**src/rtl/snax_reqrsp_to_hwpe.sv**
```systemverilog
`default_nettype none
// ============================================================================
// Module   : snax_reqrsp_to_hwpe
// Purpose  : Bridges a SNAX/Snitch TCDM reqrsp initiator (q_valid/q_ready,
//            p_valid) onto an HWPE TCDM master port (req/gnt/r_valid).
//            Requests are buffered in a FIFO and issued in order. Read
//            responses return in order through a one-cycle response register.
// Ports    : clk_i, rst_ni (async, active-low)
//            tcdm_req_q_*_i / tcdm_req_q_valid_i : reqrsp request channel
//            tcdm_rsp_q_ready_o, tcdm_rsp_p_*_o  : reqrsp response channel
//            hwpe_tcdm_*                         : HWPE TCDM master (32b addr/data)
//            err_o                               : sticky protocol error flag
// Revision : 1.0 - initial release
// ============================================================================
module snax_reqrsp_to_hwpe #(
  parameter int unsigned DataWidth      = 64,
  parameter int unsigned AddrWidth      = 48,
  parameter int unsigned UserWidth      = 1,
  parameter int unsigned ReqDepth       = 4,
  parameter int unsigned MaxOutstanding = 4
) (
  input  logic                   clk_i,
  input  logic                   rst_ni,
  // reqrsp request
  input  logic [AddrWidth-1:0]   tcdm_req_q_addr_i,
  input  logic                   tcdm_req_q_write_i,
  input  logic [3:0]             tcdm_req_q_amo_i,
  input  logic [DataWidth-1:0]   tcdm_req_q_data_i,
  input  logic [DataWidth/8-1:0] tcdm_req_q_strb_i,
  input  logic [UserWidth-1:0]   tcdm_req_q_user_i,
  input  logic                   tcdm_req_q_valid_i,
  // reqrsp response
  output logic                   tcdm_rsp_q_ready_o,
  output logic                   tcdm_rsp_p_valid_o,
  output logic [DataWidth-1:0]   tcdm_rsp_p_data_o,
  // HWPE TCDM master
  output logic                   hwpe_tcdm_req_o,
  input  logic                   hwpe_tcdm_gnt_i,
  output logic [31:0]            hwpe_tcdm_add_o,
  output logic                   hwpe_tcdm_wen_o,
  output logic [3:0]             hwpe_tcdm_be_o,
  output logic [31:0]            hwpe_tcdm_data_o,
  input  logic [31:0]            hwpe_tcdm_r_data_i,
  input  logic                   hwpe_tcdm_r_valid_i,
  // status
  output logic                   err_o
);

  localparam int unsigned PtrWidth   = (ReqDepth > 1) ? $clog2(ReqDepth) : 1;
  localparam int unsigned FillWidth  = $clog2(ReqDepth + 1);
  localparam int unsigned CntWidth   = $clog2(MaxOutstanding + 1);
  localparam int unsigned EntryWidth = 32 + 1 + 32 + 4;
  localparam logic [3:0]  AmoNone    = 4'h0;

  typedef enum logic [1:0] {
    Idle  = 2'd0,
    Issue = 2'd1,
    Stall = 2'd2
  } state_e;

  // FIFO entry layout: {addr[31:0], write, data[31:0], strb[3:0]}
  logic [EntryWidth-1:0] r_mem [ReqDepth];
  logic [PtrWidth-1:0]   r_wptr, r_rptr;
  logic [FillWidth-1:0]  r_fill;
  logic [CntWidth-1:0]   r_count;
  state_e                r_state;
  logic                  r_p_valid;
  logic [31:0]           r_p_data;
  logic                  r_err;

  logic                  w_full, w_push, w_req, w_pop, w_rd_grant, w_rsp, w_bad_rsp;
  logic [EntryWidth-1:0] w_head, w_push_entry;
  logic                  w_head_write, w_next_head_write;
  logic [PtrWidth-1:0]   w_wptr_inc, w_rptr_inc, w_rptr_next;
  logic [FillWidth-1:0]  w_fill_next;
  logic [CntWidth-1:0]   w_count_next;
  state_e                w_state_next;
  logic                  w_unused;

  // Upper address/data/strobe bits and user are intentionally dropped.
  assign w_unused = ^{tcdm_req_q_addr_i, tcdm_req_q_data_i, tcdm_req_q_strb_i, tcdm_req_q_user_i};

  assign w_full             = (r_fill == FillWidth'(ReqDepth));
  assign tcdm_rsp_q_ready_o = rst_ni & ~w_full;
  assign w_push             = tcdm_req_q_valid_i & tcdm_rsp_q_ready_o;
  assign w_push_entry       = {tcdm_req_q_addr_i[31:0], tcdm_req_q_write_i,
                               tcdm_req_q_data_i[31:0], tcdm_req_q_strb_i[3:0]};

  assign w_head       = r_mem[r_rptr];
  assign w_head_write = w_head[36];
  assign w_req        = (r_state == Issue);
  assign w_pop        = w_req & hwpe_tcdm_gnt_i;
  assign w_rd_grant   = w_pop & ~w_head_write;
  assign w_rsp        = hwpe_tcdm_r_valid_i & (r_count != '0);
  assign w_bad_rsp    = hwpe_tcdm_r_valid_i & (r_count == '0);

  assign w_wptr_inc   = (r_wptr == PtrWidth'(ReqDepth - 1)) ? '0 : r_wptr + PtrWidth'(1);
  assign w_rptr_inc   = (r_rptr == PtrWidth'(ReqDepth - 1)) ? '0 : r_rptr + PtrWidth'(1);
  assign w_rptr_next  = w_pop ? w_rptr_inc : r_rptr;
  assign w_fill_next  = r_fill + FillWidth'(w_push) - FillWidth'(w_pop);
  assign w_count_next = r_count + CntWidth'(w_rd_grant) - CntWidth'(w_rsp);

  // Type of the entry that will sit at the head next cycle. When the next
  // read pointer lands on the slot being written this cycle, the head is the
  // incoming request (the slot is otherwise empty, since a full FIFO never pushes).
  assign w_next_head_write = (w_push && (w_rptr_next == r_wptr)) ? tcdm_req_q_write_i
                                                                 : r_mem[w_rptr_next][36];

  // Next state is decided from next-cycle FIFO/count values, so req is only
  // raised for a head that may legally issue; once raised it cannot be
  // withdrawn because count never grows without a grant.
  always_comb begin
    w_state_next = Issue;
    if (w_fill_next == '0) begin
      w_state_next = Idle;
    end else if (!w_next_head_write && (w_count_next == CntWidth'(MaxOutstanding))) begin
      w_state_next = Stall;
    end
  end

  always_ff @(posedge clk_i or negedge rst_ni) begin
    if (!rst_ni) begin
      r_state   <= Idle;
      r_wptr    <= '0;
      r_rptr    <= '0;
      r_fill    <= '0;
      r_count   <= '0;
      r_p_valid <= 1'b0;
      r_p_data  <= '0;
      r_err     <= 1'b0;
    end else begin
      r_state   <= w_state_next;
      r_rptr    <= w_rptr_next;
      r_fill    <= w_fill_next;
      r_count   <= w_count_next;
      r_p_valid <= w_rsp;
      if (w_push) r_wptr <= w_wptr_inc;
      if (w_rsp) r_p_data <= hwpe_tcdm_r_data_i;
      if (w_bad_rsp || (w_push && (tcdm_req_q_amo_i != AmoNone))) r_err <= 1'b1;
    end
  end

  // Storage needs no reset: occupancy is tracked by r_fill.
  always_ff @(posedge clk_i) begin
    if (w_push) r_mem[r_wptr] <= w_push_entry;
  end

  assign hwpe_tcdm_req_o  = w_req;
  assign hwpe_tcdm_add_o  = w_req ? w_head[68:37] : '0;
  assign hwpe_tcdm_wen_o  = w_req ? ~w_head_write : 1'b0;
  assign hwpe_tcdm_data_o = w_req ? w_head[35:4]  : '0;
  assign hwpe_tcdm_be_o   = w_req ? w_head[3:0]   : '0;

  assign tcdm_rsp_p_valid_o = r_p_valid;
  assign err_o              = r_err;

  generate
    if (DataWidth > 32) begin : g_pdata_wide
      assign tcdm_rsp_p_data_o = {{(DataWidth - 32){1'b0}}, r_p_data};
    end else begin : g_pdata_narrow
      assign tcdm_rsp_p_data_o = r_p_data;
    end
  endgenerate

endmodule
`default_nettype wire

```
**config.mk**
```make
export PLATFORM = ihp-sg13g2
export DESIGN_NAME = snax_reqrsp_to_hwpe
export DESIGN_NICKNAME = d
export VERILOG_FILES = /design/src/rtl/snax_reqrsp_to_hwpe.sv
export SDC_FILE = /design/constraint.sdc
export NUM_CORES = 1
export LEC_CHECK = 0
export BUFFER_PORTS_ARGS = -buffer_cell sg13g2_buf_2
export CAP_MARGIN = 5
export CORE_AREA = 18 18 229 232
export DETAILED_ROUTE_END_ITERATION = 6
export DIE_AREA = 0 0 247 250
export HOLD_SLACK_MARGIN = 0.05
export PLACE_DENSITY = 0.95
export SKIP_LAST_GASP = 1
export SYNTH_ARGS = -nofsm -noshare
export SYNTH_HDL_FRONTEND = slang
export SYNTH_SLANG_ARGS = --single-unit
```
**constraint.sdc**
```tcl
create_clock -name clk_i -period 2.1 [get_ports clk_i]
set_input_delay 0.21 -clock clk_i [delete_from_list [all_inputs] [get_ports clk_i]]
set_output_delay 0.21 -clock clk_i [all_outputs]
set_load 0.02 [all_outputs]
```
; Yosys cells after proc, flatten, opt, wreduce, memory -nomap -nowiden
; Memory sizes are Yosys's and may differ from the RTL's.
; Cells that the tools add are included.
[word_totals]
ram_bits = 276
reg_bits = 46
output_inout_bits = 137
n_memories = 1
inputBits = 163
[mem_list]
columns = name, words, word_bits, rd, rd_clocked_by_memory_dff, write_ports, line_no
row1 = r_mem, 4, 69, 2, 0, 1, 62  ; logic [EntryWidth-1:0] r_mem [ReqDepth];
[op_classes]
reduce_logical = 9
n_mux = 12
n_bitwise = 8
n_eq_ne = 6
addsub = 6
[op_table]
columns = op, count
row1 = $mux W32, 2
row2 = $mux W2, 5
row3 = $add A3 B1 Y3, 2
row4 = $and A1 B1 Y1, 6
row5 = $eq A3 B3 Y1 const B, 2
row6 = $logic_not A3 Y1, 2
row7 = $sub A3 B1 Y3, 2
row8 = $add A2 B1 Y2 const B, 2
row9 = $eq A2 B2 Y1 const B, 2
row10 = $mux W1, 4
row11 = $mux W4, 1
row12 = $reduce_bool A4 Y1, 1
row13 = $logic_and A1 B1 Y1, 3
row14 = $reduce_bool A3 Y1, 1
row15 = $eq A2 B1 Y1 const B, 1
row16 = $eq A2 B2 Y1, 1
row17 = $not A1 Y1, 2
row18 = $logic_not A1 Y1, 1
row19 = $logic_or A1 B1 Y1, 1

; Longest topological paths before layout
; Gate-level depths: netlist (run 1).
[depth]
ltp_word = 10
ltp_mapped = 8
mapped_depth_nobuf = 6

; Least setup slack after synthesis (run 1)
; No wires, ideal clock.
[synth_timing]
path_type = flip-flop to output port
from = reg r_rptr[0]
to = out hwpe_tcdm_add_o[22]
stages_incl_launch_ff = 6
t_required_ns = 1.890
path_slack_ns = 0.787
arrival_ns = 1.103
n_path_buf = 3
path_cell_list = dfrbpq_1 buf_2 buf_2 buf_4 mux4_1 and2_1
[synth_between]
elab_chain_len = 2
[synth_rtl]
columns = element, line_no
row1 = start: declaration, 63  ; logic [PtrWidth-1:0] r_wptr, r_rptr;
row2 = start signal: assignment, 133  ; r_rptr <= w_rptr_next;
row3 = $mem_v2 Z4 W69, --
row4 = $mux W32, 149  ; assign hwpe_tcdm_add_o = w_req ? w_head[68:37] : '0;
row5 = end: declaration, 39  ; output logic [31:0] hwpe_tcdm_add_o,
; No other way between the ends.

; Final worst setup path (run 1)
[layout_timing]
from = reg r_rptr[0]
to = out hwpe_tcdm_data_o[23]
[layout_between]
elab_chain_len = 2
[layout_rtl]
columns = element, line_no
row1 = $mem_v2 Z4 W69, --
row2 = $mux W32, 151  ; assign hwpe_tcdm_data_o = w_req ? w_head[35:4] : '0;
row3 = end: declaration, 42  ; output logic [31:0] hwpe_tcdm_data_o,
; No other way between the ends.

==> summary.md, run 1 <==
| Metric | Value |
|---|---|
| P&R area growth vs syn | 24.7% |
| Initial core utilization | 0.593 |
| # setup viols final | 0 |
| Pwr Total | 27,500 uW |
| Setup bufs post-CTS | 0 |
| Switching share of power | 0.241 |
| Part of the power in registers | 0.496 |
| Status | complete, no violations |
| Largest net degree at the start of global routing | 9 |
| Net Switching | 6620 uW |
| Maximum clock path buffer count | 3 |
| Worst r2r dst | r_mem[1][30] |
| R2R cell count | 7 |
| Post-synthesis mux area share | 0.309 |
| Max-slew violation count | 0 |
| Post-Route Skew | 0.0106 ns |
| Post-Layout Cell Count | 1,553 |
| Worst-path clk slew | 0.03 ns |
| Die Wd | 247 um |
| Initial antenna violation count | 0 |
| Tap cells | 0 |
| Fin crit share | 0.906 |
| Post-synthesis xor/xnor area fraction | 0.00549 |
| Vias in the first global route | 9,928 |
| Number of remaining DRC errors | 0 |
| Cts repair resizes | 0 |
| Crit Path Class | reg2out |
| Clock root buffer | buf_8 |
| Hold Crit Class | in2reg |
| Worst Path Max Fanout | 8 |
| Rows | 56 |
| CP arrival | 1.69 ns |
| DRT Pass-1 Iters | 4 |
| Register area | 0.0158 mm2 |
| Fmax achieved | 525 MHz |
| Wire per inst | 32.0 um |
| Clock network power share | 0.199 |
| Worst R2R Start | r_fill[1] |
| Sink of the worst hold path | r_p_data[16] |
| Synth Flop Type | dfrbpq_1 |
| Post-synthesis simple-gate area fraction | 0.0428 |
| TritonCTS clock tree | built |
| Sequential area share after synthesis | 0.597 |
| Finished Core Util | 0.739 |
| Hold Startpoint | hwpe_tcdm_r_data_i[16] |
| Yosys warning count | 1 |
| Die area | 0.0618 mm2 |
| Post-synthesis register bit count | 322 |
| LEAKAGE | 1.01 uW |
| Fin area | 0.0330 mm2 |
| Actual slew at the worst max-slew pin | 0.437 ns |
| Multi-input gate area in the final layout | 0.00968 mm2 |
| Core area | 0.0446 mm2 |
| Placed insts | 1,494 |
| Leading cell type in the layout, fill and taps excluded | dfrbpq_1 |
| Compound-Gate Fraction of Synth Area | 0.00837 |
| Dpl hpwl | 37,600 um |
| Max VDD drop | 0.00638 V |
| H-tree level count | 3 |
| Overflow left after global routing | 0 |
| Routed vias | 9,026 |
| Antenna-violating nets left | 0 |
| Die Y | 250 um |
| Hold depth | 2 |
| Netlist cell types | 35 |
| Synthesized cell area | 0.0264 mm2 |
| First-pass GRT wire length | 74,900 um |
| RSZ-0062 raised after global routing | false |
| Synthesized instance count | 964 |
| Crit. End Element | output port |
| Iter 0 DRT Violations | 350 |
| Clk Latency, worst-skew pair | 0.31 ns |
| Most frequent cells in the layout | 322 x dfrbpq_1, 306 x mux2_1, 276 x tiehi, 228 x buf_2, 95 x buf_1 |
| Pins over their fanout limit | 0 |
| Routability cong. | 0.572 |
| Internal | 20,900 uW |
| Final Critical Period | 1.90 ns |
| DP Area | 0.0305 mm2 |
| Max-Slew Margin vs Limit | 0.826 |
| Post-cts hold buffer count | 0 |
| Clk sinks | 322 |
| Fin. Hold Viols | 0 |
| Diode count | 0 |
| Num CTS Buffers | 50 |
| GRT Overall Usage | 0.104 |
| DRT Wirelength | 49,800 um |
| Fillcell total | 1,651 |
| Worst Path Required | 1.89 ns |
| Fin nets | 1,710 |
| Pwr/cell area | 834 mW/mm2 |
| Largest family of logic cells by synthesized area | multiplexers |
| I/O Buffers | 214 |
| Max Cap Viol | 0 |
| Mean Syn Cell Area | 27.4 um2 |
| Layout cell share with drive strength beyond 1 | 0.187 |
| TNS Setup | 0 ns |
| # IOs | 300 |
| Reg-to-reg slack, setup | 0.36 ns |
| Via density | 5.81 |
| Startpoint types | register |
| Logic pwr share | 0.306 |
## area by class of cell
cell class	instances	share of cell area
inverters	9	0.00149
repair buffers	325	0.0846
flip-flops and latches	322	0.479
tie cells	308	0.0678
multi-input cells	531	0.294
clock buffers	58	0.0739
## synthesized netlist by cell type, types with 2 or more instances
cell type  count  share of area
mux2_1       306           0.21
xnor2_1        8         0.0044
a22oi_1        2        0.00082
nand2_1       11         0.0030
buf_2         34          0.012
a21o_1         2        0.00096
a21oi_1        5         0.0017
dfrbpq_1     322           0.60
nor3_1         8         0.0027
xor2_1         2         0.0011
a221oi_1       2         0.0011
and4_1         2         0.0011
nand2b_1       5         0.0017
buf_4         14         0.0077
and2_1        69          0.024
inv_1          9         0.0019
nand3_1        3         0.0010
o21ai_1       11         0.0038
buf_8          2         0.0018
nor4_1         3         0.0012
mux4_1        69          0.099
buf_1         50          0.014
or2_1          2        0.00069
nor2_1        10         0.0027
nor2b_1        3         0.0010
## registers in the layout, summed over array words and instances, names as in the netlist
name                cells
r_fill                  3
tcdm_rsp_p_valid_o      1
err_o                   1
r_mem                 276
r_rptr                  2
r_count                 3
r_wptr                  2
r_p_data               32
r_state                 2
## metrics by stage
stage	setup WS (ns)	hold slack (ns)
after floorplan	0.787	0.272
after global routing	0.0749	0.0528
after detailed placement	0.326	0.295
final	0.197	0.0930
after CTS	0.158	0.0623
after global placement	0.343	0.288
## power groups by stage
stage               combinational (uW)  sequential [uW]  clock, uW
detailed placement                8330            13600          0
CTS                               8470            13600       5500
finish                            8400            13600       5460
global route                      8970            13800       5700
floorplan                         5940            13300          0
global placement                  8140            13500          0
## layer usage
metal	global-route usage	up-vias	routed length [um]
Metal2	0.275	4233	28000
Metal4	0.000858	2	885
Metal3	0.155	133	20900
Metal1	-	4658	-
Metal5	0	-	14
## logic make-up after synthesis
logic type                Yosys count
and+or+nand+nor                   124
AOI/OAI and AO/OA                  22
muxes                             375
other                               2
xor gates and xnor gates           10
buffers and inverters             109
DFF                               322
## how the worst max path moves through the flow
stage,from,end,slack [ns],depth (start not counted)
finish,r_rptr[0],hwpe_tcdm_data_o[23],0.20,5
global route,r_rptr[0],hwpe_tcdm_add_o[23],0.07,5
CTS,r_rptr[0],hwpe_tcdm_data_o[23],0.16,5
detailed placement,rst_ni,r_mem[0][1],0.33,8
global placement,rst_ni,r_mem[0][40],0.34,8
floorplan,r_rptr[0],hwpe_tcdm_add_o[22],0.79,5
## critical path, cell delays in order, from the launching register on
cell and delay, ns:
dfrbpq_1 0.24, buf_2 0.20, buf_1 0.39, mux4_1 0.34
and2_1 0.10, buf_2 0.10
(Power assumes the default switching activity.)
==> run 2, diff against run 1 <==
--- a/config.mk
+++ b/config.mk
@@ -7,11 +7,11 @@
 export LEC_CHECK = 0
 export BUFFER_PORTS_ARGS = -buffer_cell sg13g2_buf_2
 export CAP_MARGIN = 5
-export CORE_AREA = 18 18 229 232
+export CORE_AREA = 18 18 237 240
 export DETAILED_ROUTE_END_ITERATION = 6
-export DIE_AREA = 0 0 247 250
+export DIE_AREA = 0 0 255 258
 export HOLD_SLACK_MARGIN = 0.05
-export PLACE_DENSITY = 0.95
+export PLACE_DENSITY = 0.94
 export SKIP_LAST_GASP = 1
 export SYNTH_ARGS = -nofsm -noshare
 export SYNTH_HDL_FRONTEND = slang
==> constraint.sdc (replaced) <==
create_clock -name clk_i -period 1.8 [get_ports clk_i]
set_input_delay 0.18 -clock clk_i [delete_from_list [all_inputs] [get_ports clk_i]]
set_output_delay 0.18 -clock clk_i [all_outputs]
set_load 0.02 [all_outputs]
==> summary.md, run 2 (synthesis results as in run 1) <==
| Metric | Value |
|---|---|
| Clk sinks | 322 (unchanged) |
| Crit. End Element | output port |
| Multi-input gate area in the final layout | 0.00968 mm2 (unchanged) |
| Leading cell type in the layout, fill and taps excluded | dfrbpq_1 |
| Clk Latency, worst-skew pair | 0.31 ns (about the same) |
| Hold Crit Class | in2reg |
| Most frequent cells in the layout | 322 x dfrbpq_1, 306 x mux2_1, 276 x tiehi, 240 x buf_2, 79 x buf_1 |
| Critical path's slowest cell | mux4_1 |
| Pwr/cell area | 950 mW/mm2 (+14%) |
| Register area | 0.0158 mm2 (unchanged) |
| Initial antenna violation count | 0 (unchanged) |
| Largest net degree at the start of global routing | 9 (unchanged) |
| Max Cap Viol | 0 (unchanged) |
| Via density | 5.87 (+0.96%) |
| Status | complete, no violations |
| Actual slew at the worst max-slew pin | 0.346 ns (-0.0918 ns) |
| Antenna-violating nets left | 0 (unchanged) |
| Setup bufs post-CTS | 0 (unchanged) |
| Max-slew violation count | 0 (unchanged) |
| H-tree level count | 3 (unchanged) |
| Iter 0 DRT Violations | 446 (+27%) |
| Rows | 58 (+3.6%) |
| Fin crit share | 0.976 |
| First-pass GRT wire length | 76,400 um (+1.9%) |
| Clock root buffer | buf_8 |
| DP Area | 0.0305 mm2 (about the same) |
| Max FFs per register | 276 (unchanged) |
| Worst Path Required | 1.62 ns (-0.27 ns) |
| Worst slack at placement | 0.175 ns (-0.151 ns) |
| Vias in the first global route | 10,100 (+1.7%) |
| Top flop regs | r_mem x276, r_p_data x32 |
| I/O Buffers | 214 (unchanged) |
| Layout cell share with drive strength beyond 1 | 0.189 (+0.00197) |
| TritonCTS clock tree | built |
| Hold depth | 2 (unchanged) |
| CP max stage delay | 0.35 ns (-0.04 ns) |
| Largest register by flop count | r_mem |
| Number of remaining DRC errors | 0 (unchanged) |
| Routability cong. | 0.546 (-4.4%) |
| Post-Route Skew | 0.00683 ns (-0.00379 ns) |
| Worst Path Max Fanout | 7 (-1) |
| Worst-path clk slew | 0.03 ns (about the same) |
| Fin. Hold Viols | 0 (unchanged) |
| # setup viols final | 0 (unchanged) |
| Num CTS Buffers | 50 (unchanged) |
| P&R area growth vs syn | 28.5% |
| Final Critical Period | 1.76 ns |
| Worst path cell trace | buf_8 > buf_1 > mux4_1 > and2_1 > buf_2 |
| R2R cell count | 7 (unchanged) |
| Post-route setup slack | 0.0430 ns (-0.154 ns) |
| Die Wd | 255 um (+3.2%) |
| WL Metal4 | 1060 um (+19%) |
| Routed wl Metal3 | 21,600 um (+3.8%) |
| Fin area | 0.0340 mm2 (+3.1%) |
| # IOs | 300 (unchanged) |
| Fillcell total | 1,816 (+10%) |
| Dpl hpwl | 37,400 um (-0.57%) |
| Reg-to-reg slack, setup | 0.17 ns (-0.19 ns) |
| DRT Pass-1 Iters | 4 (unchanged) |
| Finished Core Util | 0.710 (-0.0293) |
| Initial core utilization | 0.552 (-0.0406) |
| Metal2 Routed Length | 29,300 um (+4.5%) |
| Die Y | 258 um (+3.2%) |
| Tap cells | 0 (unchanged) |
| Overflow left after global routing | 0 (unchanged) |
| Pins over their fanout limit | 0 (unchanged) |
| Crit Path Class | reg2out |
| DRT Wirelength | 52,000 um (+4.4%) |
| Startpoint types | register |
| RSZ-0062 raised after global routing | true |
| Max VDD drop | 0.0140 V (+120%) |
| Core area | 0.0479 mm2 (+7.3%) |
| Routed vias | 9,453 (+4.7%) |
| Fin nets | 1,768 (+3.4%) |
| Fmax achieved | 569 MHz |
| Diode count | 0 (unchanged) |
| CP arrival | 1.58 ns (-0.11 ns) |
| Max-Slew Margin vs Limit | 0.862 (+0.0366) |
| Maximum clock path buffer count | 3 (unchanged) |
| Die area | 0.0658 mm2 (+6.5%) |
| LEAKAGE | 1.18 uW (+17%) |
| Wire per inst | 32.3 um (+0.65%) |
| GRT Overall Usage | 0.0998 (-0.00432) |
==> run 2: cell count changes in the layout (fill, tap and decap cells not counted), sizes merged <==
cell / delta
buf: -2
dlygate4sd3: +60
==> run 2: cell type report <==
| class | instances | area share |
|---|---|---|
| Multi-Input combinational cell | 531 | 0.285 |
| Sequential cell | 322 | 0.464 |
| Clock buffer | 58 | 0.0717 |
| Timing Repair Buffer | 383 | 0.112 |
| Inverter | 9 | 0.00144 |
| Tie cell | 308 | 0.0658 |
==> run 2: power by group <==
part           internal (uW)  switching [uW]
Clock                   4300            2110
Combinational           5610            4390
Sequential             14500            1350
==> run 2: path summary, 6_finish.rpt <==
check / to / start
hold reg to reg: r_mem[1][36] / r_mem[1][36]
hold / removal: r_p_data[12] / hwpe_tcdm_r_data_i[12]
setup / recovery: hwpe_tcdm_add_o[9] / r_rptr[0]
min in group asynchronous: err_o / rst_ni
max in group asynchronous: r_p_data[30] / rst_ni
setup reg to reg: r_mem[2][38] / r_fill[1]
==> run 2: routing by layer <==
layer / track usage / vias to the layer above / part of all wire
Metal1: - / 4775 / -
Metal2: 0.262 / 4487 / 0.56
Metal3: 0.150 / 191 / 0.42
Metal4: 0.000401 / 0 / 0.020
Metal5: 0 / - / 0
==> run 2: timing repair <==
item / 4_1_cts / 5_1_grt
setup endpoints to repair: 20 / 31
gates resized for setup: 5 / 4
hold buffers: 30 / 31
hold endpoints to repair: 33 / 48
==> run 2: metrics by stage <==
step	hold slack (ns)	instances	power, uW	setup TNS [ns]
after floorplan	0.272	1270	22500	0
after global placement	0.286	1491	25300	0
after detailed placement	0.297	1492	25700	0
after CTS	0.0500	1580	32200	0
after global routing	0.0502	1611	33500	-0.0414
final	0.0824	1611	32300	0
==> run 2: worst max-delay path: cells and delay by family (launching register included) <==
kind / cells / cell delay (ns)
simple gates: 1 / 0.13
flops: 1 / 0.25
mux: 1 / 0.35
buf+inv: 3 / 0.53
==> run 3, diff against run 2 <==
--- a/config.mk
+++ b/config.mk
@@ -7,11 +7,11 @@
 export LEC_CHECK = 0
 export BUFFER_PORTS_ARGS = -buffer_cell sg13g2_buf_2
 export CAP_MARGIN = 5
-export CORE_AREA = 18 18 237 240
+export CORE_AREA = 18 18 229 232
 export DETAILED_ROUTE_END_ITERATION = 6
-export DIE_AREA = 0 0 255 258
+export DIE_AREA = 0 0 247 250
 export HOLD_SLACK_MARGIN = 0.05
-export PLACE_DENSITY = 0.94
+export PLACE_DENSITY = 0.95
 export SKIP_LAST_GASP = 1
 export SYNTH_ARGS = -nofsm -noshare
 export SYNTH_HDL_FRONTEND = slang
==> constraint.sdc (replaced) <==
create_clock -name clk_i -period 2.05 [get_ports clk_i]
set_input_delay 0.205 -clock clk_i [delete_from_list [all_inputs] [get_ports clk_i]]
set_output_delay 0.205 -clock clk_i [all_outputs]
set_load 0.02 [all_outputs]
==> summary.md, run 3 (synthesis results as in run 1) <==
| Metric | Value |
|---|---|
| Maximum clock path buffer count | 3 (unchanged) |
| Layout cell share with drive strength beyond 1 | 0.188 (-0.00116) |
| Initial core utilization | 0.593 (+0.0406) |
| DRT Wirelength | 48,600 um (-6.4%) |
| Fmax achieved | 524 MHz |
| Clk Latency, worst-skew pair | 0.31 ns (about the same) |
| Pins over their fanout limit | 0 (unchanged) |
| Fin. Hold Viols | 0 (unchanged) |
| Register area | 0.0158 mm2 (unchanged) |
| Largest net degree at the start of global routing | 9 (unchanged) |
| Max-Slew Margin vs Limit | 0.828 (-0.0337) |
| Worst Path Required | 1.85 ns (+0.23 ns) |
| CP arrival | 1.70 ns (+0.12 ns) |
| Initial antenna violation count | 0 (unchanged) |
| Antenna-violating nets left | 0 (unchanged) |
| Max Cap Viol | 0 (unchanged) |
| Routability cong. | 0.573 (+4.8%) |
| Die Wd | 247 um (-3.1%) |
| # setup viols final | 0 (unchanged) |
| Sink of the worst hold path | r_p_data[19] |
| Die Y | 250 um (-3.1%) |
| Crit. End Element | output port |
| H-tree level count | 3 (unchanged) |
| Max FFs per register | 276 (unchanged) |
| Top flop regs | r_mem x276, r_p_data x32 |
| TritonCTS clock tree | built |
| Overflow left after global routing | 0 (unchanged) |
| DRT Pass-1 Iters | 4 (unchanged) |
| Tap cells | 0 (unchanged) |
| Post-Route Skew | 0.00985 ns (+0.00302 ns) |
| Reg-to-reg slack, setup | 0.38 ns (+0.21 ns) |
| Dpl hpwl | 37,700 um (+0.73%) |
| Diode count | 0 (unchanged) |
| Fillcell total | 1,636 (-9.9%) |
| Hold Startpoint | hwpe_tcdm_r_data_i[19] |
| TNS Setup | 0 ns (unchanged) |
| Actual slew at the worst max-slew pin | 0.430 ns (+0.0844 ns) |
| GRT Overall Usage | 0.101 (+0.00144) |
| Multi-input gate area in the final layout | 0.00968 mm2 (unchanged) |
| Hold Crit Class | in2reg |
| Clock root buffer | buf_8 |
| R2R cell count | 8 (+1) |
| Worst R2R Start | r_fill[0] |
| Fin nets | 1,714 (-3.1%) |
| Final Critical Period | 1.91 ns |
| Die area | 0.0618 mm2 (-6.1%) |
| Largest register by flop count | r_mem |
| Hold depth | 2 (unchanged) |
| LEAKAGE | 1.02 uW (-14%) |
| Number of remaining DRC errors | 0 (unchanged) |
| Crit Path Class | reg2out |
| Placed insts | 1,496 (+0.27%) |
| Startpoint types | register |
| Max-slew violation count | 0 (unchanged) |
| Routed vias | 9,044 (-4.3%) |
| Post-Layout Cell Count | 1,557 (-3.4%) |
| Core area | 0.0446 mm2 (-6.8%) |
| Status | complete, no violations |
| Via density | 5.81 (-1.0%) |
| Wire per inst | 31.2 um (-3.2%) |
| I/O Buffers | 214 (unchanged) |
| Leading cell type in the layout, fill and taps excluded | dfrbpq_1 |
| Fin crit share | 0.932 |
| Rows | 56 (-3.4%) |
| Num CTS Buffers | 50 (unchanged) |
| # IOs | 300 (unchanged) |
| Most frequent cells in the layout | 322 x dfrbpq_1, 306 x mux2_1, 276 x tiehi, 229 x buf_2, 95 x buf_1 |
| P&R area growth vs syn | 24.9% |
| Pwr Total | 28,100 uW (-13%) |
| RSZ-0062 raised after global routing | false |
| Iter 0 DRT Violations | 443 (-0.67%) |
| Worst r2r dst | r_mem[0][53] |
| First-pass GRT wire length | 73,100 um (-4.3%) |
| Pwr/cell area | 850 mW/mm2 (-10%) |
| Cts repair resizes | 0 (-5) |
| Max VDD drop | 0.0156 V (+12%) |
| Vias in the first global route | 9,787 (-3.1%) |
| Clk sinks | 322 (unchanged) |
| Worst Path Max Fanout | 8 (+1) |
| Worst-path clk slew | 0.03 ns (about the same) |
| Hold_ws | 0.0888 ns (+0.00632 ns) |
| Finished Core Util | 0.740 (+0.0305) |
==> run 3: final cells by class <==
cell class / instances / share of cell area
inverters: 9 / 0.00148
repair buffers: 329 / 0.0862
clock buffers: 58 / 0.0737
multi-input cells: 531 / 0.293
tie cells: 308 / 0.0677
flip-flops and latches: 322 / 0.478
==> run 3: power by group <==
group	total [uW]	internal [uW]	switching (uW)
Combinational	8540	4850	3700
Clock	5590	3770	1820
Sequential	13900	12800	1190
==> run 3: critical path: stages (launching register included) <==
cell	delay (ns)
dfrbpq_1	0.30
buf_2	0.22
buf_1	0.35
mux4_1	0.33
and2_1	0.10
buf_2	0.10
==> run 3: metal layers <==
layer   wire length, um  global-route usage
Metal2            27700               0.269
Metal3            20000               0.150
Metal4              863            0.000572
Metal5                2                   0
==> run 3: stage by stage <==
step | instance area, um2 | setup WS (ns)
finish | 33000 | 0.140
global route | 33000 | 0.0267
CTS | 33000 | 0.107
detailed placement | 30500 | 0.374
global placement | 30500 | 0.417
floorplan | 28700 | 0.742
==> run 3: how the worst max path moves through the flow <==
stage                           end  slack (ns)      start
3_3_place_gp           r_mem[0][33]        0.42  r_fill[0]
4_1_cts        hwpe_tcdm_data_o[20]        0.11  r_rptr[1]
2_1_floorplan   hwpe_tcdm_add_o[22]        0.74  r_rptr[0]
6_report       hwpe_tcdm_data_o[20]        0.14  r_rptr[0]
5_1_grt        hwpe_tcdm_data_o[20]        0.03  r_rptr[1]
3_5_place_dp           r_mem[0][33]        0.37  r_fill[0]
==> run 3: what timing repair did <==
item / CTS / global route
setup buffers: 0 / 0
endpoints found under the hold margin: 0 / 3
hold buffers: 0 / 3
